`src/rtl/mux_scan_seq_if.sv`:
```
// Channel bus between the parallel sources and the mux/sequencer.
// The master modport drives channel data and control; the slave is the mux.
interface mux_scan_seq_if #(
  parameter int N_CH = 8,
  parameter int DW   = 1
);
  localparam int SEL_W = $clog2(N_CH);

  logic [N_CH*DW-1:0] data_in;
  logic               mode;
  logic [SEL_W-1:0]   sel_in;
  logic               start;
  logic [N_CH-1:0]    en_mask;
  logic [DW-1:0]      y;
  logic [SEL_W-1:0]   ch_out;
  logic               valid;
  logic               scan_done;

  modport master (
    output data_in, mode, sel_in, start, en_mask,
    input  y, ch_out, valid, scan_done
  );

  modport slave (
    input  data_in, mode, sel_in, start, en_mask,
    output y, ch_out, valid, scan_done
  );
endinterface

```
`src/rtl/mux_scan_seq.sv`:
```
// Registered N:1 channel mux with manual select or an internal scan sequencer
// that holds each enabled channel for DWELL cycles, lowest index first.
//
// state  | meaning
// IDLE   | outputs invalid; waiting for manual mode or a scan start
// MANUAL | y/ch_out follow sel_in with one cycle of latency
// SCAN   | stepping upward through the mask latched at start
module mux_scan_seq #(
  parameter int N_CH  = 8,
  parameter int DW    = 1,
  parameter int DWELL = 4
) (
  input logic            clk,
  input logic            rst,
  mux_scan_seq_if.slave  bus
);
  localparam int SEL_W = $clog2(N_CH);
  localparam int CNT_W = $clog2(DWELL) + 1;
  localparam logic [CNT_W-1:0] CNT_LAST = CNT_W'(DWELL - 1);

  typedef enum logic [1:0] {
    IDLE   = 2'd0,
    MANUAL = 2'd1,
    SCAN   = 2'd2
  } state_t;

  state_t            r_state, w_state;
  logic [DW-1:0]     r_y, w_y;
  logic [SEL_W-1:0]  r_ch, w_ch;
  logic              r_valid, w_valid;
  logic              r_done, w_done;
  logic [CNT_W-1:0]  r_cnt, w_cnt;
  logic [N_CH-1:0]   r_mask, w_mask;

  logic [SEL_W-1:0]  w_lowest;
  logic [SEL_W-1:0]  w_next_ch;
  logic              w_has_next;

  function automatic logic [DW-1:0] f_pick(input logic [N_CH*DW-1:0] d,
                                           input logic [SEL_W-1:0]   idx);
    return d[idx*DW +: DW];
  endfunction

  // Descending loops so the lowest qualifying index is the last one written.
  always_comb begin
    w_lowest = '0;
    for (int i = N_CH - 1; i >= 0; i--) begin
      if (bus.en_mask[i]) w_lowest = SEL_W'(i);
    end
  end

  always_comb begin
    w_next_ch  = r_ch;
    w_has_next = 1'b0;
    for (int i = N_CH - 1; i >= 0; i--) begin
      if (r_mask[i] && (i > int'(r_ch))) begin
        w_next_ch  = SEL_W'(i);
        w_has_next = 1'b1;
      end
    end
  end

  always_comb begin
    w_state = r_state;
    w_y     = r_y;
    w_ch    = r_ch;
    w_valid = r_valid;
    w_done  = 1'b0;
    w_cnt   = r_cnt;
    w_mask  = r_mask;
    case (r_state)
      IDLE: begin
        w_valid = 1'b0;
        if (!bus.mode) begin
          w_state = MANUAL;
          w_y     = f_pick(bus.data_in, bus.sel_in);
          w_ch    = bus.sel_in;
          w_valid = 1'b1;
          w_cnt   = '0;
        end else if (bus.start) begin
          if (|bus.en_mask) begin
            w_state = SCAN;
            w_mask  = bus.en_mask;
            w_ch    = w_lowest;
            w_y     = f_pick(bus.data_in, w_lowest);
            w_valid = 1'b1;
            w_cnt   = '0;
          end else begin
            w_done = 1'b1;
          end
        end
      end
      MANUAL: begin
        if (bus.mode) begin
          w_state = IDLE;
          w_valid = 1'b0;
        end else begin
          w_y     = f_pick(bus.data_in, bus.sel_in);
          w_ch    = bus.sel_in;
          w_valid = 1'b1;
        end
      end
      SCAN: begin
        if (!bus.mode) begin
          w_state = MANUAL;
          w_y     = f_pick(bus.data_in, bus.sel_in);
          w_ch    = bus.sel_in;
          w_valid = 1'b1;
          w_cnt   = '0;
        end else if (r_cnt == CNT_LAST) begin
          w_cnt = '0;
          if (w_has_next) begin
            w_ch = w_next_ch;
            w_y  = f_pick(bus.data_in, w_next_ch);
          end else begin
            w_state = IDLE;
            w_valid = 1'b0;
            w_done  = 1'b1;
          end
        end else begin
          w_cnt = r_cnt + 1'b1;
          w_y   = f_pick(bus.data_in, r_ch);
        end
      end
      default: begin
        w_state = IDLE;
        w_valid = 1'b0;
      end
    endcase
  end

  always_ff @(posedge clk or posedge rst) begin
    if (rst) begin
      r_state <= IDLE;
      r_y     <= '0;
      r_ch    <= '0;
      r_valid <= 1'b0;
      r_done  <= 1'b0;
      r_cnt   <= '0;
      r_mask  <= '0;
    end else begin
      r_state <= w_state;
      r_y     <= w_y;
      r_ch    <= w_ch;
      r_valid <= w_valid;
      r_done  <= w_done;
      r_cnt   <= w_cnt;
      r_mask  <= w_mask;
    end
  end

  assign bus.y         = r_y;
  assign bus.ch_out    = r_ch;
  assign bus.valid     = r_valid;
  assign bus.scan_done = r_done;
endmodule

```
`src/flat_wrapper.sv`:
```
// flat-port wrapper written by rule: the top's interface ports become plain ports
module mux_scan_seq_flat 
#(
  parameter int N_CH  = 8,
  parameter int DW    = 1,
  parameter int DWELL = 4
)
  (clk, rst, bus_data_in, bus_mode, bus_sel_in, bus_start, bus_en_mask, bus_y, bus_ch_out, bus_valid, bus_scan_done);
  mux_scan_seq_if #(.N_CH(N_CH), .DW(DW)) bus_i ();
  input logic clk;
  input logic rst;
  input wire logic [$bits(bus_i.data_in)-1:0] bus_data_in;
  input wire logic [$bits(bus_i.mode)-1:0] bus_mode;
  input wire logic [$bits(bus_i.sel_in)-1:0] bus_sel_in;
  input wire logic [$bits(bus_i.start)-1:0] bus_start;
  input wire logic [$bits(bus_i.en_mask)-1:0] bus_en_mask;
  output wire logic [$bits(bus_i.y)-1:0] bus_y;
  output wire logic [$bits(bus_i.ch_out)-1:0] bus_ch_out;
  output wire logic [$bits(bus_i.valid)-1:0] bus_valid;
  output wire logic [$bits(bus_i.scan_done)-1:0] bus_scan_done;
  assign bus_i.data_in = bus_data_in;
  assign bus_i.mode = bus_mode;
  assign bus_i.sel_in = bus_sel_in;
  assign bus_i.start = bus_start;
  assign bus_i.en_mask = bus_en_mask;
  assign bus_y = bus_i.y;
  assign bus_ch_out = bus_i.ch_out;
  assign bus_valid = bus_i.valid;
  assign bus_scan_done = bus_i.scan_done;
  mux_scan_seq #(.N_CH(N_CH), .DW(DW), .DWELL(DWELL)) u_core (.clk(clk), .rst(rst), .bus(bus_i));
endmodule
```
`config.mk`:
```
export PLATFORM = asap7
export DESIGN_NAME = mux_scan_seq_flat
export DESIGN_NICKNAME = d
export VERILOG_FILES = /design/src/rtl/mux_scan_seq_if.sv /design/src/rtl/mux_scan_seq.sv /design/src/flat_wrapper.sv
export SDC_FILE = /design/constraint.sdc
export NUM_CORES = 1
export LEC_CHECK = 0
export BUFFER_PORTS_ARGS = -buffer_cell BUFx2_ASAP7_75t_R
export CORE_AREA = 1 1 9.9 6.6
export CORNER = WC
export DETAILED_ROUTE_END_ITERATION = 16
export DIE_AREA = 0 0 10.9 7.6
export PLACE_DENSITY = 0.78
export SLEW_MARGIN = 20
export SYNTH_ARGS = -nofsm -noshare
export SYNTH_HDL_FRONTEND = slang
export SYNTH_SLANG_ARGS = --single-unit
```
`constraint.sdc`:
```
# times in ps, capacitances in fF
create_clock -name clk -period 575 [get_ports clk]
set_clock_uncertainty 20 [all_clocks]
set_input_delay 28.75 -clock clk [delete_from_list [all_inputs] [get_ports clk]]
set_output_delay 28.75 -clock clk [all_outputs]
set_load 2 [all_outputs]
```
---- Word level (Yosys, flattened, before mapping) ----
Index checks and enable logic that the tools add are counted.
word-level totals
  input bits .............................. 23
  latch bits .............................. 0
  RAM bits ................................ 0
  output and inout port bits .............. 6
  word-level logic and storage cells ...... 114
  memories kept ........................... 0
  register bits ........................... 19
  bits in read-only memories .............. 0
operators by class
  $lt $le $gt $ge ......................... 7
  multiplexer cells ....................... 67
  equal/unequal tests ..................... 11
  reductions and logical operators ........ 17
  $add $sub $neg .......................... 1
  shifts and indexed selects .............. 4
  $mul .................................... 0
  divide/modulo/power cells ............... 0
  bitwise gates (word level) .............. 0
operators by type and width
  cell                                                    count
  two-way mux 3 bit                                       27
  variable part select 8 x 4 -> 1 bit                     4
  two-way mux 1 bit                                       27
  two-way mux 2 bit                                       7
  > comparator 3 bit (first input constant)               4
  AND reduction 5 bit                                     2
  inequality test 3 x 2 -> 1 bit (second input constant)  3
  case mux 3 bit (3 select lines)                         1
  OR reduction 8 bit                                      1
  logical AND 1 bit                                       7
  > comparator 2 x 3 -> 1 bit (first input constant)      2
  inequality test 3 bit (second input constant)           2
  case mux 1 bit (3 select lines)                         2
  case mux 2 bit (3 select lines)                         1
  case mux 3 bit (2 select lines)                         1
  AND reduction 6 bit                                     1
  inequality test 2 bit (second input constant)           2
  inequality test 4 x 3 -> 1 bit (second input constant)  1
  AND reduction 4 bit                                     1
  adder 3 x 1 -> 3 bit (second input constant)            1
  equality test 3 x 2 -> 1 bit (second input constant)    1
  > comparator 1 x 3 -> 1 bit (first input constant)      1
  AND reduction 3 bit                                     1
  nonzero test 3 bit                                      1
  6 further kinds                                         6

---- Longest topological paths before layout ----
Gate-level depths: netlist of run 1.
  word-level depth ........................ 14
  gate-level depth with buffers ........... 9
  gate-level depth less buffers ........... 7

---- Worst setup path before layout of run 1 ----
OpenSTA, ideal clock, no wires.
  kind .................................... register -> register
  start ................................... reg u_core.r_ch[1] (netlist: u_core.bus.ch_out[1])
  end ..................................... reg u_core.r_y (netlist: u_core.bus.y)
  period minus slack after synthesis ...... 494.5 ps
  path buffers ............................ 2
  slack ................................... 80.5 ps
  setup time .............................. 34.6 ps
  data arrival time ....................... 439.9 ps
  stages on the path, launching flop included .. 10
  required time ........................... 520.4 ps
  cell sequence ........................... DFFASRHQNx1 > BUFx6f > AND2x4 > AND3x2 > OR4x1 > OA211x2 > BUFx6f > NOR3x1 > OA31x2 > OA31x2
on the way
  longest elaborated chain between the ends .. 14
  elaborated cells between the ends (all ways) .. 36
  those cells by class .................... order compare: 7; eq/ne: 1; shift: 2; mux: 18; reduce/logical: 8
ends and longest elaborated chain
  item                                 RTL line             source
  from (decl)                          mux_scan_seq.sv:29   logic [SEL_W-1:0] r_ch, w_ch;
  from (signal assigned)               mux_scan_seq.sv:144  r_ch <= w_ch;
  > comparator 3 bit                   mux_scan_seq.sv:56   if (r_mask[i] && (i > int'(r_ch))) begin
  logical AND 1 bit                    mux_scan_seq.sv:56
  two-way mux 3 bit (7 in series)      mux_scan_seq.sv:56
  variable part select 8 x 4 -> 1 bit  mux_scan_seq.sv:41   return d[idx*DW +: DW];
  two-way mux 1 bit                    mux_scan_seq.sv:112  if (w_has_next) begin
  two-way mux 1 bit                    mux_scan_seq.sv:110  end else if (r_cnt == CNT_LAST) begin
  two-way mux 1 bit                    mux_scan_seq.sv:104  if (!bus.mode) begin
  case mux 1 bit (3 select lines)      mux_scan_seq.sv:71   case (r_state)
  to (signal assigned)                 mux_scan_seq.sv:143  r_y <= w_y;
  to (decl)                            mux_scan_seq.sv:28   logic [DW-1:0] r_y, w_y;
Several ways; a longest one is shown, not always the timed one. The select of a mux whose other input is x is not followed.
A chain may end at the register's enable or synchronous reset.

---- Worst setup path after layout of run 1 ----
  start ................................... reg u_core.r_ch[2] (netlist: u_core.bus.ch_out[2])
  end ..................................... reg u_core.r_y (netlist: u_core.bus.y)
The elaborated chain is that of the path after synthesis.

==> results.py, run 1 <==
metrics = {
    "status": {
        "status": "completed",
    },
    "clocking": {
        "cts_setup_buffers": 0,
        "clkTransAtPathRegs_ps": 46,
        "tritoncts": "done",
        "h-tree-depth": 1,
        "clk-insertion-delay-late_ps": 67,
        "cts_num_sinks": 18,
        "root_buffer": "BUFx2",
        "numCtsBuffers": 3,
        "cts_buffer_depth": 2,
    },
    "final_layout": {
        "antenna_cells": 0,
        "drive_gt1_frac": 0.367,
        "post-route-cell-area_um2": 30.5,
        "layout.nets": 300,
        "final_cells": 315,
        "area_growth_pct": 18.5,
    },
    "sta": {
        "period_share": 0.911,
        "rsz0062_at_grt": "false",
        "period_needed_ps": 524,
        "fin_setup_tns_ps": 0,
        "slew_viol_final": 0,
        "worst_slew_pin_slew_ps": 169,
        "whs_ps": 2.31,
        "fmax_mhz": 1910,
        "setup_viol": 0,
        "hold_viol": 0,
        "relSlewSlack": 0.472,
    },
    "job": {
        "max-cap-violations": 0,
    },
    "critical_path": {
        "cpPeakStageDelay_ps": 141,
        "cp.arrival_ps": 546,
        "path_cells": "AND2x4 > AND3x2 > OR4x1 > OA211x2 > NOR3x1 > OA31x2 > OA31x2",
        "reg2reg_slack_ps": 51,
        "r2r_cells": 7,
        "required_ps": 597,
        "r2r_start": "u_core.bus.ch_out[2]$_DFFE_PP0P_",
        "crit_top_cell": "OA31x2",
        "crit_fanout": 9,
        "crit_type": "reg2reg",
        "worstReg2RegEnd": "u_core.bus.y$_DFFE_PP0P_",
        "end_kind": "register",
        "startpoint_type": "register",
        "cp_slowest_cell": "DFFASRHQNx1",
    },
    "placed_design": {
        "port_buffers": 28,
        "place_area_um2": 29.1,
        "hpwl_um": 460,
        "gp_congestion": 0.539,
        "dp_cells": 297,
    },
    "yosys": {
        "ys.flop_type": "DFFASRHQNx1",
        "yosysSeqAreaShare": 0.265,
        "synth.area.top_cells": "DFFASRHQNx1, OA21x2, NAND2x1, AO21x1, INVx1",
        "syn_avg_cell_area_um2": 0.118,
        "synthCells": 218,
        "ys_ff_latch": 18,
        "yosys_warnings": 1,
        "synth_top_area_share": 0.265,
        "async_reset_ff_frac": 1.00,
        "synthDistinctLibCells": 34,
        "synth_top_area_cell": "DFFASRHQNx1",
        "netlist_area_um2": 25.8,
    },
    "global_routing": {
        "grt_pass1_wl_um": 896,
        "grt_max_degree": 19,
        "grt-ovfl-total": 0,
        "track_usage": 0.0834,
        "first_global_vias": 1902,
    },
    "floorplanning": {
        "io_pins": 29,
        "die_y_um": 7.60,
        "start_util": 0.539,
        "dieWidth_um": 10.9,
        "die-area_um2": 82.8,
        "rows": 20,
        "coreArea_um2": 47.8,
    },
    "route": {
        "firstDrtPassIters": 4,
        "vias": 2140,
        "drt_iter0_drc": 81,
        "routed_wl_um": 566,
        "ant_nets": 0,
        "wl_per_cell_um": 1.80,
        "via_per_inst": 6.79,
        "drc_errors": 0,
    },
    "power_and_ir_drop": {
        "vdd_ir_drop_max_mv": 1.23,
        "power.density_nw_per_um2": 3270,
        "p_leak_nw": 290,
    },
    "min_path": {
        "hold_path_class": "in2async",
    },
}
==> logic make-up after synthesis <==
| group | synth area share |
|---|---|
| other | 0.00170 |
| XOR/XNOR | 0.00623 |
| buffers and inverters | 0.0905 |
| AO/OA/AOI/OAI | 0.340 |
| flip-flops | 0.265 |
| AND/OR/NAND/NOR | 0.297 |
==> synth_stat cells (all sizes together) (4+ instances only) <==
cell type   n
INV        36
NAND2      19
OA21       19
AO21       18
DFFASRHQN  18
AND3       13
NOR2       13
OA211      11
OR3        10
AND2        8
BUF         8
OR2         6
AOI211      5
NOR3        4
OR4         4
==> registers in the layout, indices dropped and copies added, names as in the netlist <==
signal,flops
u_core.r_mask,7
u_core.bus.ch_out,3
u_core.r_state,2
u_core.bus.y,1
u_core.bus.scan_done,1
u_core.bus.valid,1
u_core.r_cnt,3
==> layer usage <==
layer | GRT usage | routed length (um)
M4 | 0.0311 | 75
M6 | 0 | 0
M3 | 0.148 | 248
M7 | 0 | 0
M2 | 0.217 | 230
M5 | 0.0125 | 11
==> report_power, final <==
part	internal (mW)	switching, mW	total, mW	leakage [nW]
Sequential	0.0289	0.00629	0.0353	43.0
Combinational	0.0261	0.0252	0.0516	244
Clock	0.00423	0.00878	0.0130	2.83
==> worst max path at each step <==
stage / start / endpoint / slack (ps)
6_report: u_core.bus.ch_out[2]$_DFFE_PP0P_ / u_core.bus.y$_DFFE_PP0P_ / 51
5_1_grt: u_core.bus.ch_out[0]$_DFFE_PP0P_ / u_core.bus.ch_out[1]$_DFFE_PP0P_ / 39
4_1_cts: u_core.bus.ch_out[2]$_DFFE_PP0P_ / u_core.bus.y$_DFFE_PP0P_ / 54
3_5_place_dp: u_core.bus.ch_out[2]$_DFFE_PP0P_ / u_core.bus.y$_DFFE_PP0P_ / 58
3_3_place_gp: u_core.bus.ch_out[2]$_DFFE_PP0P_ / u_core.bus.y$_DFFE_PP0P_ / 67
2_1_floorplan: u_core.bus.ch_out[1]$_DFFE_PP0P_ / u_core.bus.y$_DFFE_PP0P_ / 81
==> timing repair <==
action                     in CTS  in global routing
hold endpoints to repair       27                  7
resized for setup               0                  0
hold buffers                   10                  3
setup endpoints to repair       0                  0
==> placed cells by master, fill, tap and decap left out, drive strengths merged, types with 5 or more instances in the layout <==
cell and n:
NAND2 19, DFFASRHQN 18, AND3 13, AOI211 5
TIEHI 18, BUF 48, AND2 8, INV 36
AO21 18, OR3 10, NOR2 13, OA211 11
OA21 19, OR2 6
==> worst max-delay path, delay by kind of cell (launching register included) <==
kind	cells	cell delay [ps]
AND/OR/NAND/NOR	4	179
AO/OA/AOI/OAI	3	158
flip-flops	1	141
==> cell type report <==
class / instances / area [um^2]
clock buffer: 3 / 0.219
sequential: 18 / 6.82
tap: 40 / 1.17
fill: 287 / 17.3
multi-input combinational: 155 / 16.6
timing repair buffer: 45 / 3.40
tie: 18 / 0.787
inverter: 36 / 1.57
==> through the flow <==
step                      setup slack (ps)   util  power [mW]
after global routing                  38.8  0.638       0.104
after global placement                66.9  0.609      0.0854
final                                 51.1  0.638      0.0999
after floorplan                       80.5      -      0.0784
after detailed placement              58.0  0.609      0.0858
after CTS                             54.4  0.628      0.0994
No activity file was read; power rests on OpenSTA's default activity.
==> run 2: changes to the inputs <==
--- a/config.mk
+++ b/config.mk
@@ -8,6 +8,7 @@
 export BUFFER_PORTS_ARGS = -buffer_cell BUFx2_ASAP7_75t_R
 export CORE_AREA = 1 1 9.9 6.6
 export CORNER = WC
+export CTS_BUF_LIST = BUFx4_ASAP7_75t_R
 export DETAILED_ROUTE_END_ITERATION = 16
 export DIE_AREA = 0 0 10.9 7.6
 export PLACE_DENSITY = 0.78
==> results.py, run 2 (same netlist as run 1, synthesis figures left out) <==
metrics = {
    "sta": {
        "fin_setup_tns_ps": 0,
        "whs_ps": -0.516,
        "fmax_mhz": 1920,
        "setup_viol": 0,
        "hold_viol": 3,
        "slew_viol_final": 0,
        "relSlewSlack": 0.479,
        "worst_slew_pin_slew_ps": 167,
        "period_share": 0.905,
        "period_needed_ps": 521,
        "rsz0062_at_grt": "false",
    },
    "global_routing": {
        "first_global_vias": 1922,
        "track_usage": 0.0844,
        "grt_pass1_wl_um": 908,
        "grt-ovfl-total": 0,
        "grt_max_degree": 19,
    },
    "route": {
        "firstDrtPassIters": 4,
        "ant_nets": 0,
        "wl_per_cell_um": 1.82,
        "drt_iter0_drc": 72,
        "dr_wl_m4_um": 73,
        "wl_m3_um": 257,
        "routed_wl_um": 574,
        "via_per_inst": 6.90,
        "m2_length_um": 231,
        "vias": 2181,
        "drc_errors": 0,
        "dr.max_layer_used": "M5",
    },
    "critical_path": {
        "required_ps": 602,
        "cp.arrival_ps": 547,
        "cp_slowest_cell": "DFFASRHQNx1",
        "cpPeakStageDelay_ps": 135,
        "startpoint_type": "register",
        "crit_type": "reg2reg",
        "end_kind": "register",
        "crit_fanout": 9,
        "path_cells": "AND2x4 > AND3x2 > OR4x1 > OA211x2 > NOR3x1 > OA31x2 > OA31x2",
        "crit_top_cell": "OA31x2",
    },
    "clocking": {
        "h-tree-depth": 1,
        "numCtsBuffers": 3,
        "post_cts_resized": 0,
        "tritoncts": "done",
        "cts_hold_buf": 13,
        "cts_setup_buffers": 0,
        "cts_num_sinks": 18,
        "cts_buffer_depth": 2,
        "clkTransAtPathRegs_ps": 31,
        "root_buffer": "BUFx4",
        "clk-insertion-delay-late_ps": 73,
    },
    "floorplanning": {
        "rows": 20,
        "coreArea_um2": 47.8,
        "die-area_um2": 82.8,
        "start_util": 0.539,
        "die_y_um": 7.60,
        "io_pins": 29,
        "dieWidth_um": 10.9,
    },
    "final_layout": {
        "layout.nets": 301,
        "largest_reg_flops": 7,
        "layout_commonest_cell": "BUFx2",
        "area_growth_pct": 19.1,
        "layout_common_cells": "BUFx2, INVx1, OA21x2, NAND2x1",
        "drive_gt1_frac": 0.370,
        "antenna_cells": 0,
        "regMostFlops": "u_core.r_mask",
    },
    "status": {
        "violations": "hold timing",
        "status": "finished with violations",
    },
    "placed_design": {
        "port_buffers": 28,
        "hpwl_um": 460,
        "gp_congestion": 0.539,
    },
    "job": {
        "max-cap-violations": 0,
    },
    "power_and_ir_drop": {
        "p_leak_nw": 293,
        "power.density_nw_per_um2": 3370,
        "vdd_ir_drop_max_mv": 1.30,
    },
    "min_path": {
        "hold_path_class": "in2async",
    },
}
[run 2: cell count changes in the layout (fill, tap and decap cells not counted)]
cell | before | now
BUFx2 | 46 | 44
BUFx4 | 0 | 3
[run 2: power by group]
| part | total, mW | switching, mW | internal (mW) |
|---|---|---|---|
| Clock | 0.0162 | 0.00885 | 0.00739 |
| Combinational | 0.0518 | 0.0253 | 0.0262 |
| Sequential | 0.0354 | 0.00630 | 0.0291 |
| Total | 0.103 | 0.0405 | 0.0626 |
[run 2: critical path, delay by kind of cell (launching register included)]
family	cells	cell delay [ps]
simple gates	4	179
flops	1	135
compound gates	3	158
[run 2: metrics by stage]
stage               std cells  setup WS (ps)  utilization  instance area (um^2)  power, mW
finish                    316           54.5        0.642                  30.7      0.103
global route              316           43.7        0.642                  30.7      0.107
global placement          297           66.9        0.609                  29.1     0.0854
CTS                       313           57.3        0.635                  30.4      0.103
floorplan                 235           80.5            -                  26.5     0.0784
detailed placement        297           58.0        0.609                  29.1     0.0858
[run 2: final timing paths]
| kind | start | to | slack (ps) | cells after the start |
|---|---|---|---|---|
| worst max-delay path | u_core.bus.ch_out[2]$_DFFE_PP0P_ | u_core.bus.y$_DFFE_PP0P_ | 54 | 7 |
| min in group clk | bus_en_mask[1] | u_core.r_mask[1]$_DFFE_PP0P_ | 1 | 3 |
| worst max register to register | u_core.bus.ch_out[2]$_DFFE_PP0P_ | u_core.bus.y$_DFFE_PP0P_ | 54 | 7 |
| worst min-delay path | rst | u_core.r_mask[7]$_DFFE_PP0P_ | -0.5 | 4 |
| worst min register to register | u_core.r_cnt[1]$_DFFE_PP0P_ | u_core.r_cnt[1]$_DFFE_PP0P_ | 96 | 2 |
| max in group asynchronous | rst | u_core.bus.y$_DFFE_PP0P_ | 424 | 6 |
[run 2: layout make-up]
| type | instances | area (um^2) |
|---|---|---|
| fill | 292 | 17.1 |
| tap | 40 | 1.17 |
| timing repair buffer | 46 | 3.47 |
| sequential | 18 | 6.82 |
| tie | 18 | 0.787 |
| clock buffer | 3 | 0.306 |
| multi-input combinational | 155 | 16.6 |
| inverter | 36 | 1.57 |
[run 2: layer usage]
layer  track usage  vias up
M3           0.152      160
M1               -      860
M6               0        0
M5          0.0125        0
M2           0.217     1142
M4          0.0311       19
M7               0        -
==> run 3: changes to the inputs <==
--- a/config.mk
+++ b/config.mk
@@ -11,7 +11,7 @@
 export CTS_BUF_LIST = BUFx4_ASAP7_75t_R
 export DETAILED_ROUTE_END_ITERATION = 16
 export DIE_AREA = 0 0 10.9 7.6
-export PLACE_DENSITY = 0.78
+export PLACE_DENSITY = 0.75
 export SLEW_MARGIN = 20
 export SYNTH_ARGS = -nofsm -noshare
 export SYNTH_HDL_FRONTEND = slang
==> results.py, run 3 (same netlist as run 1, synthesis figures left out) <==
metrics = {
    "power_and_ir_drop": {
        "p_leak_nw": 291,
        "vdd_ir_drop_max_mv": 1.52,
        "power.density_nw_per_um2": 3370,
    },
    "clocking": {
        "cts_buffer_depth": 2,
        "root_buffer": "BUFx4",
        "cts_num_sinks": 18,
        "numCtsBuffers": 3,
        "post_cts_resized": 0,
        "tritoncts": "done",
        "cts_setup_buffers": 0,
        "clk-insertion-delay-late_ps": 73,
        "cts_hold_buf": 10,
        "h-tree-depth": 1,
        "clkTransAtPathRegs_ps": 30,
    },
    "final_layout": {
        "drive_gt1_frac": 0.365,
        "layout_common_cells": "BUFx2, INVx1, OA21x2, NAND2x1",
        "largest_reg_flops": 7,
        "layout.nets": 299,
        "antenna_cells": 0,
        "area_growth_pct": 18.6,
        "regMostFlops": "u_core.r_mask",
        "layout_commonest_cell": "BUFx2",
    },
    "critical_path": {
        "reg2reg_slack_ps": 56,
        "r2r_start": "u_core.bus.ch_out[2]$_DFFE_PP0P_",
        "crit_type": "reg2reg",
        "end_kind": "register",
        "worstReg2RegEnd": "u_core.bus.y$_DFFE_PP0P_",
        "required_ps": 602,
        "startpoint_type": "register",
        "crit_start": "u_core.bus.ch_out[2]$_DFFE_PP0P_",
        "cp.arrival_ps": 546,
        "crit_end": "u_core.bus.y$_DFFE_PP0P_",
        "r2r_cells": 7,
        "crit_fanout": 9,
    },
    "sta": {
        "setup_viol": 0,
        "fmax_mhz": 1930,
        "period_share": 0.903,
        "rsz0062_at_grt": "false",
        "fin_setup_tns_ps": 0,
        "worst_slew_pin_slew_ps": 171,
        "period_needed_ps": 519,
        "hold_viol": 0,
        "finalWorstSetupSlack_ps": 56.0,
        "whs_ps": 1.48,
        "relSlewSlack": 0.465,
        "slew_viol_final": 0,
    },
    "route": {
        "dr_wl_m4_um": 50,
        "drt_iter0_drc": 36,
        "firstDrtPassIters": 3,
        "wl_per_cell_um": 1.76,
        "drc_errors": 0,
        "wl_m3_um": 253,
        "routed_wl_um": 553,
        "via_per_inst": 6.91,
        "vias": 2171,
        "ant_nets": 0,
        "m2_length_um": 236,
    },
    "min_path": {
        "whs_path_depth": 3,
        "hold_path_class": "in2reg",
    },
    "placed_design": {
        "port_buffers": 28,
        "hpwl_um": 443,
        "gp_congestion": 0.539,
        "place_ws_ps": 59.4,
    },
    "global_routing": {
        "grt_pass1_wl_um": 888,
        "first_global_vias": 1888,
        "grt_max_degree": 19,
        "grt-ovfl-total": 0,
        "track_usage": 0.0818,
    },
    "floorplanning": {
        "dieWidth_um": 10.9,
        "die_y_um": 7.60,
        "coreArea_um2": 47.8,
        "start_util": 0.539,
        "rows": 20,
        "die-area_um2": 82.8,
        "io_pins": 29,
    },
    "job": {
        "max-cap-violations": 0,
    },
    "status": {
        "status": "completed",
    },
}
## run 3: worst min-delay path by stage
stage | from | endpoint | slack, ps
final | bus_en_mask[3] | u_core.r_mask[3]$_DFFE_PP0P_ | 1
after detailed placement | bus_mode | u_core.r_state[0]$_DFFE_PP0P_ | 54
after floorplan | bus_en_mask[1] | u_core.r_mask[1]$_DFFE_PP0P_ | 24
after global routing | bus_en_mask[3] | u_core.r_mask[3]$_DFFE_PP0P_ | 0.4
after global placement | bus_mode | u_core.r_state[0]$_DFFE_PP0P_ | 52
after CTS | bus_en_mask[3] | u_core.r_mask[3]$_DFFE_PP0P_ | 0.2
## run 3: critical path, stage by stage, from the launching register on
cell and delay [ps]:
DFFASRHQNx1 135, AND2x4 50, AND3x2 40, OR4x1 59, OA211x2 75, NOR3x1 29, OA31x2 43, OA31x2 40
## run 3: stage by stage
step | utilization | std cells | instance area, um^2 | power, mW
2_1_floorplan | - | 235 | 26.5 | 0.0784
3_3_place_gp | 0.609 | 297 | 29.1 | 0.0853
3_5_place_dp | 0.609 | 297 | 29.1 | 0.0856
4_1_cts | 0.630 | 310 | 30.1 | 0.102
5_1_grt | 0.639 | 314 | 30.5 | 0.107
6_report | 0.639 | 314 | 30.5 | 0.103
## run 3: where the power goes
part / internal (mW) / switching [mW]
registers: 0.0291 / 0.00620
logic: 0.0261 / 0.0253
clock network: 0.00739 / 0.00863
## run 3: per-layer routing
metal	global-route usage	share of wire
M2	0.211	0.43
M3	0.152	0.46
M7	0	0
M5	0.0125	0.024
M4	0.0225	0.090
M6	0	0
## run 3: final cells by class
type	instances	area, um^2
Clock buffer	3	0.306
Fill cell	280	17.3
Inverter	36	1.57
Multi-Input combinational cell	155	16.6
Sequential cell	18	6.82
Tap cell	40	1.17
Tie cell	18	0.787
Timing Repair Buffer	44	3.32
